`config.mk`:
```
export PLATFORM = asap7
export DESIGN_NAME = var_timer
export DESIGN_NICKNAME = d
export VERILOG_FILES = /design/src/rtl/timer_pkg.sv /design/src/rtl/var_timer.sv
export SDC_FILE = /design/constraint.sdc
export NUM_CORES = 1
export LEC_CHECK = 0
export BUFFER_PORTS_ARGS = -buffer_cell BUFx2_ASAP7_75t_R
export CAP_MARGIN = 15
export CELL_PAD_IN_SITES_DETAIL_PLACEMENT = 1
export CELL_PAD_IN_SITES_GLOBAL_PLACEMENT = 1
export CORE_AREA = 1 1 5.1 5.3
export CORNER = TC
export DETAILED_ROUTE_END_ITERATION = 10
export DIE_AREA = 0 0 6.1 6.3
export PLACE_DENSITY = 0.57
export SLEW_MARGIN = 20
export SYNTH_ARGS = -nofsm -noshare
export SYNTH_HDL_FRONTEND = slang
export SYNTH_SLANG_ARGS = --single-unit
```
`constraint.sdc`:
```
# times in ps, capacitances in fF
create_clock -name clk -period 370 [get_ports clk]
set_input_delay 74 -clock clk [delete_from_list [all_inputs] [get_ports clk]]
set_output_delay 74 -clock clk [all_outputs]
set_load 0.5 [all_outputs]
```
`src/rtl/timer_pkg.sv`:
```
// Shared constants and helpers for the sound-chip timer family (var_timer, fixed_timer).
// The period-to-terminal rule lives here so every timer wraps the same way.
package timer_pkg;

  localparam int unsigned TIMER_WIDTH = 3;

  // Terminal count for a divisor: period-1 taken modulo 2**width, so a
  // divisor of 0 becomes all-ones and divides by 2**width.
  function automatic logic [31:0] period_to_term(input logic [31:0] period,
                                                 input int unsigned width);
    logic [31:0] mask;
    mask = (width >= 32) ? 32'hFFFF_FFFF : ((32'd1 << width) - 32'd1);
    return (period - 32'd1) & mask;
  endfunction

  // True when a counter value has reached or passed its terminal count.
  function automatic logic at_terminal(input logic [31:0] count,
                                       input logic [31:0] term);
    return count >= term;
  endfunction

endpackage

```
`src/rtl/var_timer.sv`:
```
// Programmable clock-enable divider: one-cycle registered pulse on clkOut
// every `period` clk edges; the divisor may be retuned while running.
module var_timer
  import timer_pkg::*;
#(
  parameter int unsigned WIDTH = TIMER_WIDTH
) (
  input  logic             clk,
  input  logic             rst_n,
  input  logic [WIDTH-1:0] period,
  output logic             clkOut
);

  logic [WIDTH-1:0] i;
  logic [WIDTH-1:0] term;
  logic             wrap;

  assign term = WIDTH'(period_to_term(32'(period), WIDTH));
  // Compare with >= so a live drop of the divisor wraps at once instead of
  // counting on up to the all-ones overflow.
  assign wrap = at_terminal(32'(i), 32'(term));

  always_ff @(posedge clk or negedge rst_n) begin
    if (!rst_n) begin
      i      <= '0;
      clkOut <= 1'b0;
    end else if (wrap) begin
      i      <= '0;
      clkOut <= 1'b1;
    end else begin
      i      <= i + WIDTH'(1);
      clkOut <= 1'b0;
    end
  end

endmodule

```
==> results of run 1 <==
[worst max path at each step]
| stage | startpoint | end | slack, ps | cells after the start |
|---|---|---|---|---|
| floorplan | i[0]$_DFF_PN0_ | clkOut$_DFF_PN0_ | 169 | 4 |
| global placement | period[0] | clkOut$_DFF_PN0_ | 156 | 5 |
| detailed placement | period[0] | clkOut$_DFF_PN0_ | 154 | 5 |
| CTS | i[0]$_DFF_PN0_ | clkOut$_DFF_PN0_ | 162 | 4 |
| global route | i[0]$_DFF_PN0_ | clkOut$_DFF_PN0_ | 159 | 4 |
| finish | i[0]$_DFF_PN0_ | clkOut$_DFF_PN0_ | 162 | 4 |
[area by class of cell]
class / count / area, sq um / area share
multi-input combinational: 19 / 2.16 / 0.391
sequential: 4 / 1.52 / 0.274
tap: 30 / 0.875 / 0.158
timing repair buffer: 5 / 0.365 / 0.0660
clock buffer: 3 / 0.219 / 0.0396
inverter: 5 / 0.219 / 0.0396
tie: 4 / 0.175 / 0.0317
[power breakdown]
group	switching (mW)	internal, mW	leakage, nW
clock	0.00505	0.00813	0.205
combinational	0.00891	0.0188	2.46
sequential	0.00903	0.0177	0.653
total	0.0230	0.0447	3.32
[cells by family (layout without fill, tap and decap cells)]
group | after synthesis | after routing
compound gates | 10 | 10
simple gates | 6 | 6
buf+inv | 6 | 13
flops | 4 | 4
xor+xnor | 2 | 2
fa+ha+maj | 1 | 1
other cells | 1 | 4
[layout by cell type (no fill, tap or decap), types with 2 or more instances in the layout]
cell / synthesis / final
INVx1: 5 / 5
DFFASRHQNx1: 4 / 4
BUFx2: 0 / 8
OA211x2: 2 / 2
OR3x1: 2 / 2
OA21x2: 3 / 3
TIEHIx1: 1 / 4
AND3x1: 2 / 2
[Yosys cell counts]
cell,number,area (sq um)
DFFASRHQNx1,4,1.52
TIEHIx1,1,0.0437
XNOR2x2,1,0.160
NOR2x1,1,0.0875
INVx1,5,0.219
NOR2x2,1,0.146
OA33x2,1,0.146
OA21x2,3,0.306
XOR2x2,1,0.160
OA211x2,2,0.233
AO32x2,1,0.131
OR3x1,2,0.175
AND3x1,2,0.175
OAI21x1,1,0.117
AO21x2,1,0.102
BUFx6f,1,0.146
AO21x1,1,0.0875
MAJx2,1,0.131
[metal layers]
metal  part of all wire  global-route usage  wire length (microns)
M2                 0.39              0.0514                     28
M3                 0.44              0.0464                     32
M4                0.056              0.0103                      4
M5                0.097              0.0359                      7
M6                    0                   0                      0
M7                    0                   0                      0
[sequential cells by signal (all words and copies together) (netlist names)]
signal  flops
clkOut      1
i           3
==> results.json, run 1 <==
{
  "vias": 311,
  "max_freq_ghz": 4.81,
  "fp-row-count": 15,
  "clock_sinks": 4,
  "cts_tree": "done",
  "die_h_microns": 6.30,
  "r2r-end": "clkOut$_DFF_PN0_",
  "area_growth_pct": 35.4,
  "io_buffers": 5,
  "synth_cell_types": 18,
  "power_leakage_nw": 3.32,
  "synth_seq_cells": 4,
  "place_ws_ps": 154,
  "wl_per_cell_microns": 1.03,
  "n_antenna_cell": 0,
  "first_iter_violations": 7,
  "yosys_warnings": 1,
  "synthAdderAreaFrac": 0.0321,
  "max_cap_viol_count": 0,
  "path_buf_inv": 0,
  "ir_drop_mv": 2.83,
  "cp_cell_sequence": "OR3x1, AND3x1, OA33x2, OAI21x1",
  "grt_setup_unrepaired": "no",
  "hold_violations": 0,
  "startpoint_type": "register",
  "synth-seq-area-share": 0.371,
  "clkLatencyLatePin_ps": 35,
  "critPathKind": "register to register",
  "synth_xor_area_frac": 0.0786,
  "regToRegSetupSlack_ps": 162,
  "syn_area_sq_um": 4.08,
  "cp_top_family": "flip-flops",
  "nFillCells": 105,
  "cp_max_fo": 7,
  "rr_startpoint": "i[0]$_DFF_PN0_",
  "dp.cells": 67,
  "cts_hold_buf": 0,
  "slowest_stage": "DFFASRHQNx1",
  "routed_wl_microns": 72,
  "utilization": 0.337,
  "p_per_area_mw_per_mm2": 12300,
  "synth_comb_area_leader": "compound AO/OA/AOI/OAI gates",
  "max-slew-margin-rel": 0.769,
  "syn_area_per_cell_sq_um": 0.136,
  "whs_ps": 31.3,
  "fin_cells": 70,
  "grt_pass1_vias": 312,
  "postCtsSetupBuffers": 0,
  "root_buffer": "BUFx2",
  "h-tree-depth": 1,
  "crit_path_max_incr_delay_ps": 85,
  "path_clk_slew_ps": 9,
  "drtAntennaViolNets": 0,
  "cts_resized": 0,
  "start_util": 0.249,
  "clockBufferDepth": 2,
  "io_pins": 6,
  "dr.pass1.iters": 2,
  "arrival_ps": 223,
  "tightest_slew_ps": 74.0,
  "slew_viol_final": 0,
  "setup_slack_ps": 162,
  "die_w_microns": 6.10,
  "grt_first_pass_wirelength_microns": 124,
  "status": "finished, final reports clean",
  "r2r_cells": 4,
  "syn_inst": 30,
  "overflow": 0,
  "grt_max_degree": 9,
  "vias_per_cell": 4.44,
  "synth_compound_area_frac": 0.275,
  "fp.dieArea_sq_um": 38.4,
  "finalPower_mw": 0.0677,
  "finalClockSkew_ps": 1.11,
  "gp_congestion": 0.457,
  "place_area_sq_um": 5.31,
  "drc": 0,
  "core_area_sq_um": 16.4,
  "finalSetupTns_ps": 0,
  "drive_gt1_frac": 0.500,
  "hpwl_microns": 58.6,
  "setup_viol": 0,
  "final_area_sq_um": 5.53,
  "end_kind": "register",
  "final_nets": 47,
  "fin_crit_ps": 208,
  "cp.required_ps": 386,
  "hold_class": "input port to asynchronous set/reset pin",
  "cts_inserted_buffers": 3,
  "synth_simple_gate_area_frac": 0.143,
  "grt_use_total": 0.0287,
  "period_share": 0.562
}
Power figures use the tool's default switching activity.
==> run 2, diff against run 1 <==
--- a/config.mk
+++ b/config.mk
@@ -5,6 +5,7 @@
 export SDC_FILE = /design/constraint.sdc
 export NUM_CORES = 1
 export LEC_CHECK = 0
+export ABC_AREA = 1
 export BUFFER_PORTS_ARGS = -buffer_cell BUFx2_ASAP7_75t_R
 export CAP_MARGIN = 15
 export CELL_PAD_IN_SITES_DETAIL_PLACEMENT = 1
==> constraint.sdc (replaced) <==
# times in ps, capacitances in fF
create_clock -name clk -period 210 [get_ports clk]
set_input_delay 42 -clock clk [delete_from_list [all_inputs] [get_ports clk]]
set_output_delay 42 -clock clk [all_outputs]
set_load 0.5 [all_outputs]
==> run 2 against run 1 <==
  * Design area increased by 5.8%
  * Critical endpoint unchanged
  * Synthesized cell count is the same
  * Synthesized area rose by 0.37%
  * Critical path depth stayed put
  * Largest cell class unchanged
==> results.json, run 2 <==
{
  "status": "finished, final reports clean",
  "drc": 0,
  "synth_compound_area_frac": 0.246,
  "hpwl_microns": 61.9,
  "io_pins": 6,
  "synth_top_area_share": 0.370,
  "use_m2": 0.0442,
  "start_util": 0.250,
  "final_cell_mix": "BUFx2, INVx1, DFFASRHQNx1, TIEHIx1, NAND2x1",
  "largest_reg_flops": 3,
  "fp-row-count": 15,
  "slowest_stage": "DFFASRHQNx1",
  "ys_top_cells_by_count": "INVx1, DFFASRHQNx1, NAND2x1",
  "cp.required_ps": 227,
  "utilization": 0.356,
  "r2r_cells": 4,
  "area_growth_pct": 42.7,
  "finalClockSkew_ps": 1.25,
  "final_nets": 50,
  "clock_sinks": 4,
  "core_area_sq_um": 16.4,
  "path_clk_slew_ps": 10,
  "die_w_microns": 6.10,
  "cts_inserted_buffers": 3,
  "wl_per_cell_microns": 0.918,
  "clkLatencyLatePin_ps": 34,
  "dr.pass1.iters": 1,
  "synth_seq_cells": 4,
  "power_leakage_nw": 3.11,
  "largest_registers": "i x3, clkOut x1",
  "ir_drop_mv": 2.24,
  "max_freq_ghz": 5.62,
  "top_usage_layer": "M3",
  "use_m3": 0.0545,
  "max-slew-margin-rel": 0.874,
  "arrival_ps": 195,
  "die_h_microns": 6.30,
  "fp.dieArea_sq_um": 38.4,
  "grt_first_pass_wirelength_microns": 125,
  "hold_violations": 0,
  "grt_use_total": 0.0268,
  "synth_cell_types": 14,
  "vias": 285,
  "synth_ff_type": "DFFASRHQNx1",
  "cp_cell_sequence": "NAND2x1, NOR2x1, OAI21x1, AO21x2",
  "critPathKind": "register to register",
  "synth_comb_area_leader": "compound AO/OA/AOI/OAI gates",
  "r2r-end": "clkOut$_DFF_PN0_",
  "grt_pass1_vias": 309,
  "async_flop_share": 1.00,
  "end_kind": "register",
  "drive_gt1_frac": 0.326,
  "grt_setup_unrepaired": "no",
  "n_antenna_cell": 0,
  "overflow": 0,
  "finalSetupTns_ps": 0,
  "tightest_slew_ps": 40.2,
  "cts_resized": 0,
  "synthAdderAreaFrac": 0,
  "max_cap_viol_count": 0,
  "clockBufferDepth": 2,
  "yosys_warnings": 1,
  "routed_wl_microns": 67,
  "yosys.area.top_type": "DFFASRHQNx1",
  "finalPower_mw": 0.120,
  "rr_startpoint": "i[1]$_DFF_PN0_",
  "layout_commonest_cell": "BUFx2",
  "synth-seq-area-share": 0.370,
  "slew_viol_final": 0,
  "drtAntennaViolNets": 0,
  "fin_crit_ps": 178,
  "period_share": 0.847,
  "hold_class": "input port to asynchronous set/reset pin",
  "cp_max_fo": 4,
  "h-tree-depth": 1,
  "synth_most_common_cell": "INVx1",
  "postCtsSetupBuffers": 0,
  "first_iter_violations": 0,
  "p_per_area_mw_per_mm2": 20500,
  "startpoint_type": "register",
  "setup_viol": 0,
  "root_buffer": "BUFx2",
  "io_buffers": 5,
  "m4_usage": 0.0183,
  "syn_inst": 30,
  "syn_area_sq_um": 4.10,
  "gp_congestion": 0.458,
  "crit_path_max_incr_delay_ps": 69,
  "cts_tree": "done",
  "grt_max_degree": 5,
  "vias_per_cell": 3.90,
  "regToRegSetupSlack_ps": 32,
  "nFillCells": 114,
  "synth_xor_area_frac": 0.0819,
  "syn_area_per_cell_sq_um": 0.137,
  "synth_area_leaders": "DFFASRHQNx1, AOI211x1, INVx1",
  "synth_simple_gate_area_frac": 0.217,
  "top_register": "i"
}
run 2: cell count changes in the layout (fill, tap and decap cells not counted), moves of 2 or more:
| cell | change |
|---|---|
| NAND2x1 | +3 |
| OA21x2 | -3 |
| AND3x1 | -2 |
| AOI211x1 | +2 |
| AOI21x1 | +2 |
| INVx1 | +2 |
| OA211x2 | -2 |
| OR3x1 | -2 |
run 2: final cells by class:
cell class                 instances  area (sq um)  share of cell area
timing repair buffer               7         0.525              0.0898
multi-input combinational         18          2.23               0.382
tie                                4         0.175              0.0299
tap                               30         0.875               0.150
sequential                         4          1.52               0.259
inverter                           7         0.306              0.0524
clock buffer                       3         0.219              0.0374
run 2: timing repair:
action	4_1_cts	5_1_grt
endpoints found under the hold margin	0	4
hold buffers	0	1
endpoints found under the setup margin	0	0
run 2: critical path, delay by kind of cell (launching register included):
family	cells	cell delay (ps)
and+or+nand+nor	2	39
AOI/OAI and AO/OA	2	53
DFF	1	69
run 2: cells by family (layout without fill, tap and decap cells):
family,after synthesis,count (layout)
compound gates,8,8
xor+xnor,2,2
buf+inv,7,17
flops,4,4
other cells,1,4
simple gates,8,8
run 2: per-stage QoR:
step	area (sq um)	std cells	setup WS [ps]	hold slack, ps
final	5.85	73	32.1	15.3
after global routing	5.85	73	27.0	15.8
after CTS	5.77	72	30.1	0.0529
after detailed placement	5.55	69	30.0	37.2
after global placement	5.55	69	31.0	37.1
after floorplan	4.23	33	42.2	20.8
run 2: metal layers:
layer / wire (microns) / part of all wire
M5: 2 / 0.030
M7: 0 / 0
M4: 4 / 0.060
M2: 23 / 0.34
M6: 0 / 0
M3: 36 / 0.54
run 2: report_power, final:
| group | switching (mW) | internal, mW |
|---|---|---|
| sequential | 0.00767 | 0.0341 |
| clock | 0.00850 | 0.0143 |
| combinational | 0.0297 | 0.0258 |
run 2: worst max path at each step:
stage / start / endpoint / slack, ps / depth (start not counted)
floorplan: i[1]$_DFF_PN0_ / clkOut$_DFF_PN0_ / 42 / 4
global placement: period[0] / i[1]$_DFF_PN0_ / 31 / 5
detailed placement: period[0] / i[1]$_DFF_PN0_ / 30 / 5
CTS: i[1]$_DFF_PN0_ / clkOut$_DFF_PN0_ / 30 / 4
global route: i[1]$_DFF_PN0_ / clkOut$_DFF_PN0_ / 27 / 4
finish: i[1]$_DFF_PN0_ / clkOut$_DFF_PN0_ / 32 / 4
==> run 3, diff against run 2 <==
==> constraint.sdc (replaced) <==
# times in ps, capacitances in fF
create_clock -name clk -period 165 [get_ports clk]
set_input_delay 33 -clock clk [delete_from_list [all_inputs] [get_ports clk]]
set_output_delay 33 -clock clk [all_outputs]
set_load 0.5 [all_outputs]
==> run 3 against run 2 <==
  * The run now ends with setup timing unresolved
  * Register-to-register slack got worse by 41 ps
  * Count of clock-buffer cells in the layout did not move
  * Setup slack worse by 41 ps
  * Non-clock buffer count up 5
  * Wire length grew 1.5%
  * Die area is the same
  * Clock skew rose by 0.60 ps
  * Sequential share of layout area down 1.9 points
  * Global-route usage fell by 0.057 points
  * First-iteration DRC count grew 3
  * Design area is 7.7% higher
  * Critical endpoint unchanged
  * Largest cell class unchanged
==> results.json, run 3 (same netlist as run 2, synthesis figures left out) <==
{
  "status": "finished with violations",
  "failed_checks": "setup timing",
  "routed_wl_microns": 68,
  "final_nets": 55,
  "critPathKind": "register to register",
  "hold_class": "input port to asynchronous set/reset pin",
  "seq_area_sq_um": 1.52,
  "fin_crit_ps": 174,
  "hold_violations": 0,
  "die_w_microns": 6.10,
  "vias": 292,
  "clkLatencyLatePin_ps": 34,
  "grt_use_total": 0.0262,
  "grt_setup_unrepaired": "yes",
  "wl_per_cell_microns": 0.872,
  "nFillCells": 111,
  "swShare": 0.370,
  "ir_drop_mv": 5.60,
  "tightest_slew_ps": 43.6,
  "p_sw_mw": 0.0632,
  "core_area_sq_um": 16.4,
  "cp_max_fo": 4,
  "drtAntennaViolNets": 0,
  "clock_sinks": 4,
  "slew_viol_final": 0,
  "seq_power_share": 0.314,
  "drc": 0,
  "cts_resized": 0,
  "drt-m2-wl_microns": 23,
  "period_share": 1.05,
  "dr.pass1.iters": 2,
  "end_kind": "register",
  "wl_m3_microns": 36,
  "top_register": "i",
  "grt_first_pass_wirelength_microns": 126,
  "dp.cells": 72,
  "setup_viol": 2,
  "setup_slack_ps": -8.92,
  "drive_gt1_frac": 0.417,
  "root_buffer": "BUFx2",
  "p_per_area_mw_per_mm2": 27100,
  "fp.dieArea_sq_um": 38.4,
  "vias_per_cell": 3.74,
  "overflow": 0,
  "finalClockSkew_ps": 1.85,
  "max-slew-margin-rel": 0.864,
  "grt_max_degree": 5,
  "arrival_ps": 189,
  "n_antenna_cell": 0,
  "cts_inserted_buffers": 3,
  "area_growth_pct": 53.7,
  "multi_input_area_sq_um": 2.23,
  "largest_reg_flops": 3,
  "grt_pass1_vias": 336,
  "wl_m4_microns": 1,
  "hpwl_microns": 59.4,
  "cts_tree": "done",
  "final_cell_mix": "BUFx2, INVx1, BUFx3, DFFASRHQNx1, TIEHIx1",
  "finalSetupTns_ps": -9.21,
  "max_cap_viol_count": 0,
  "gp_congestion": 0.457,
  "first_iter_violations": 3,
  "whs_ps": 5.94,
  "utilization": 0.384,
  "place_ws_ps": -8.70,
  "h-tree-depth": 1,
  "startpoint_type": "register",
  "layout_commonest_cell": "BUFx2",
  "cp.required_ps": 180,
  "path_clk_slew_ps": 10,
  "max_freq_ghz": 5.75,
  "top_layer": "M5",
  "p_clk_frac": 0.172,
  "io_pins": 6,
  "power_leakage_nw": 3.70,
  "fin_cells": 78,
  "largest_registers": "i x3, clkOut x1",
  "start_util": 0.250,
  "p_int_mw": 0.108,
  "die_h_microns": 6.30,
  "fp-row-count": 15,
  "io_buffers": 5,
  "comb_power_share": 0.514,
  "clockBufferDepth": 2
}
[run 3: cell types whose count changed in the layout (fill, tap and decap cells not counted)]
cell	previous run	this run
BUFx3	1	6
INVx1	7	6
INVx2	0	1
[run 3: path summary, 6_finish.rpt]
path	start	to	slack, ps	depth (start not counted)
worst max-delay path	i[1]$_DFF_PN0_	clkOut$_DFF_PN0_	-9	4
worst min-delay path	rst_n	i[1]$_DFF_PN0_	6	2
worst max register to register	i[1]$_DFF_PN0_	clkOut$_DFF_PN0_	-9	4
worst min register to register	i[2]$_DFF_PN0_	i[2]$_DFF_PN0_	72	2
max in group asynchronous	rst_n	i[0]$_DFF_PN0_	143	2
min in group clk	period[2]	i[2]$_DFF_PN0_	40	4
[run 3: worst max-delay path, stage by stage, from the launching register on]
cell         delay, ps
DFFASRHQNx1         69
NAND2x1             19
NOR2x1              16
OAI21x1             24
AO21x2              26
[run 3: metal layers]
layer,global-route usage,vias up
M1,-,123
M2,0.0474,154
M3,0.0529,8
M4,0.00229,7
M5,0.0250,0
M6,0,0
M7,0,-
[run 3: area by class of cell]
class / count / area share
multi-input cells: 18 / 0.354
flip-flops and latches: 4 / 0.241
repair buffers: 12 / 0.153
well taps: 30 / 0.139
inverters: 7 / 0.0509
clock buffers: 3 / 0.0347
tie cells: 4 / 0.0278
[run 3: stage by stage]
stage / cell area, sq um / total power, mW
global route: 6.30 / 0.177
finish: 6.30 / 0.171
floorplan: 4.24 / 0.109
global placement: 5.83 / 0.131
CTS: 6.21 / 0.166
detailed placement: 5.83 / 0.132
[run 3: what timing repair did]
action	4_1_cts	5_1_grt
setup buffers	1	1
endpoints found under the setup margin	2	4
pin swaps	2	0
hold buffers	1	0
endpoints found under the hold margin	4	0
[run 3: power by group through the flow]
| stage | Sequential, mW | Clock (mW) | Combinational [mW] |
|---|---|---|---|
| after global placement | 0.0550 | 0 | 0.0758 |
| after global routing | 0.0544 | 0.0301 | 0.0927 |
| after floorplan | 0.0554 | 0 | 0.0539 |
| after detailed placement | 0.0552 | 0 | 0.0766 |
| after CTS | 0.0542 | 0.0295 | 0.0825 |
| final | 0.0537 | 0.0293 | 0.0878 |
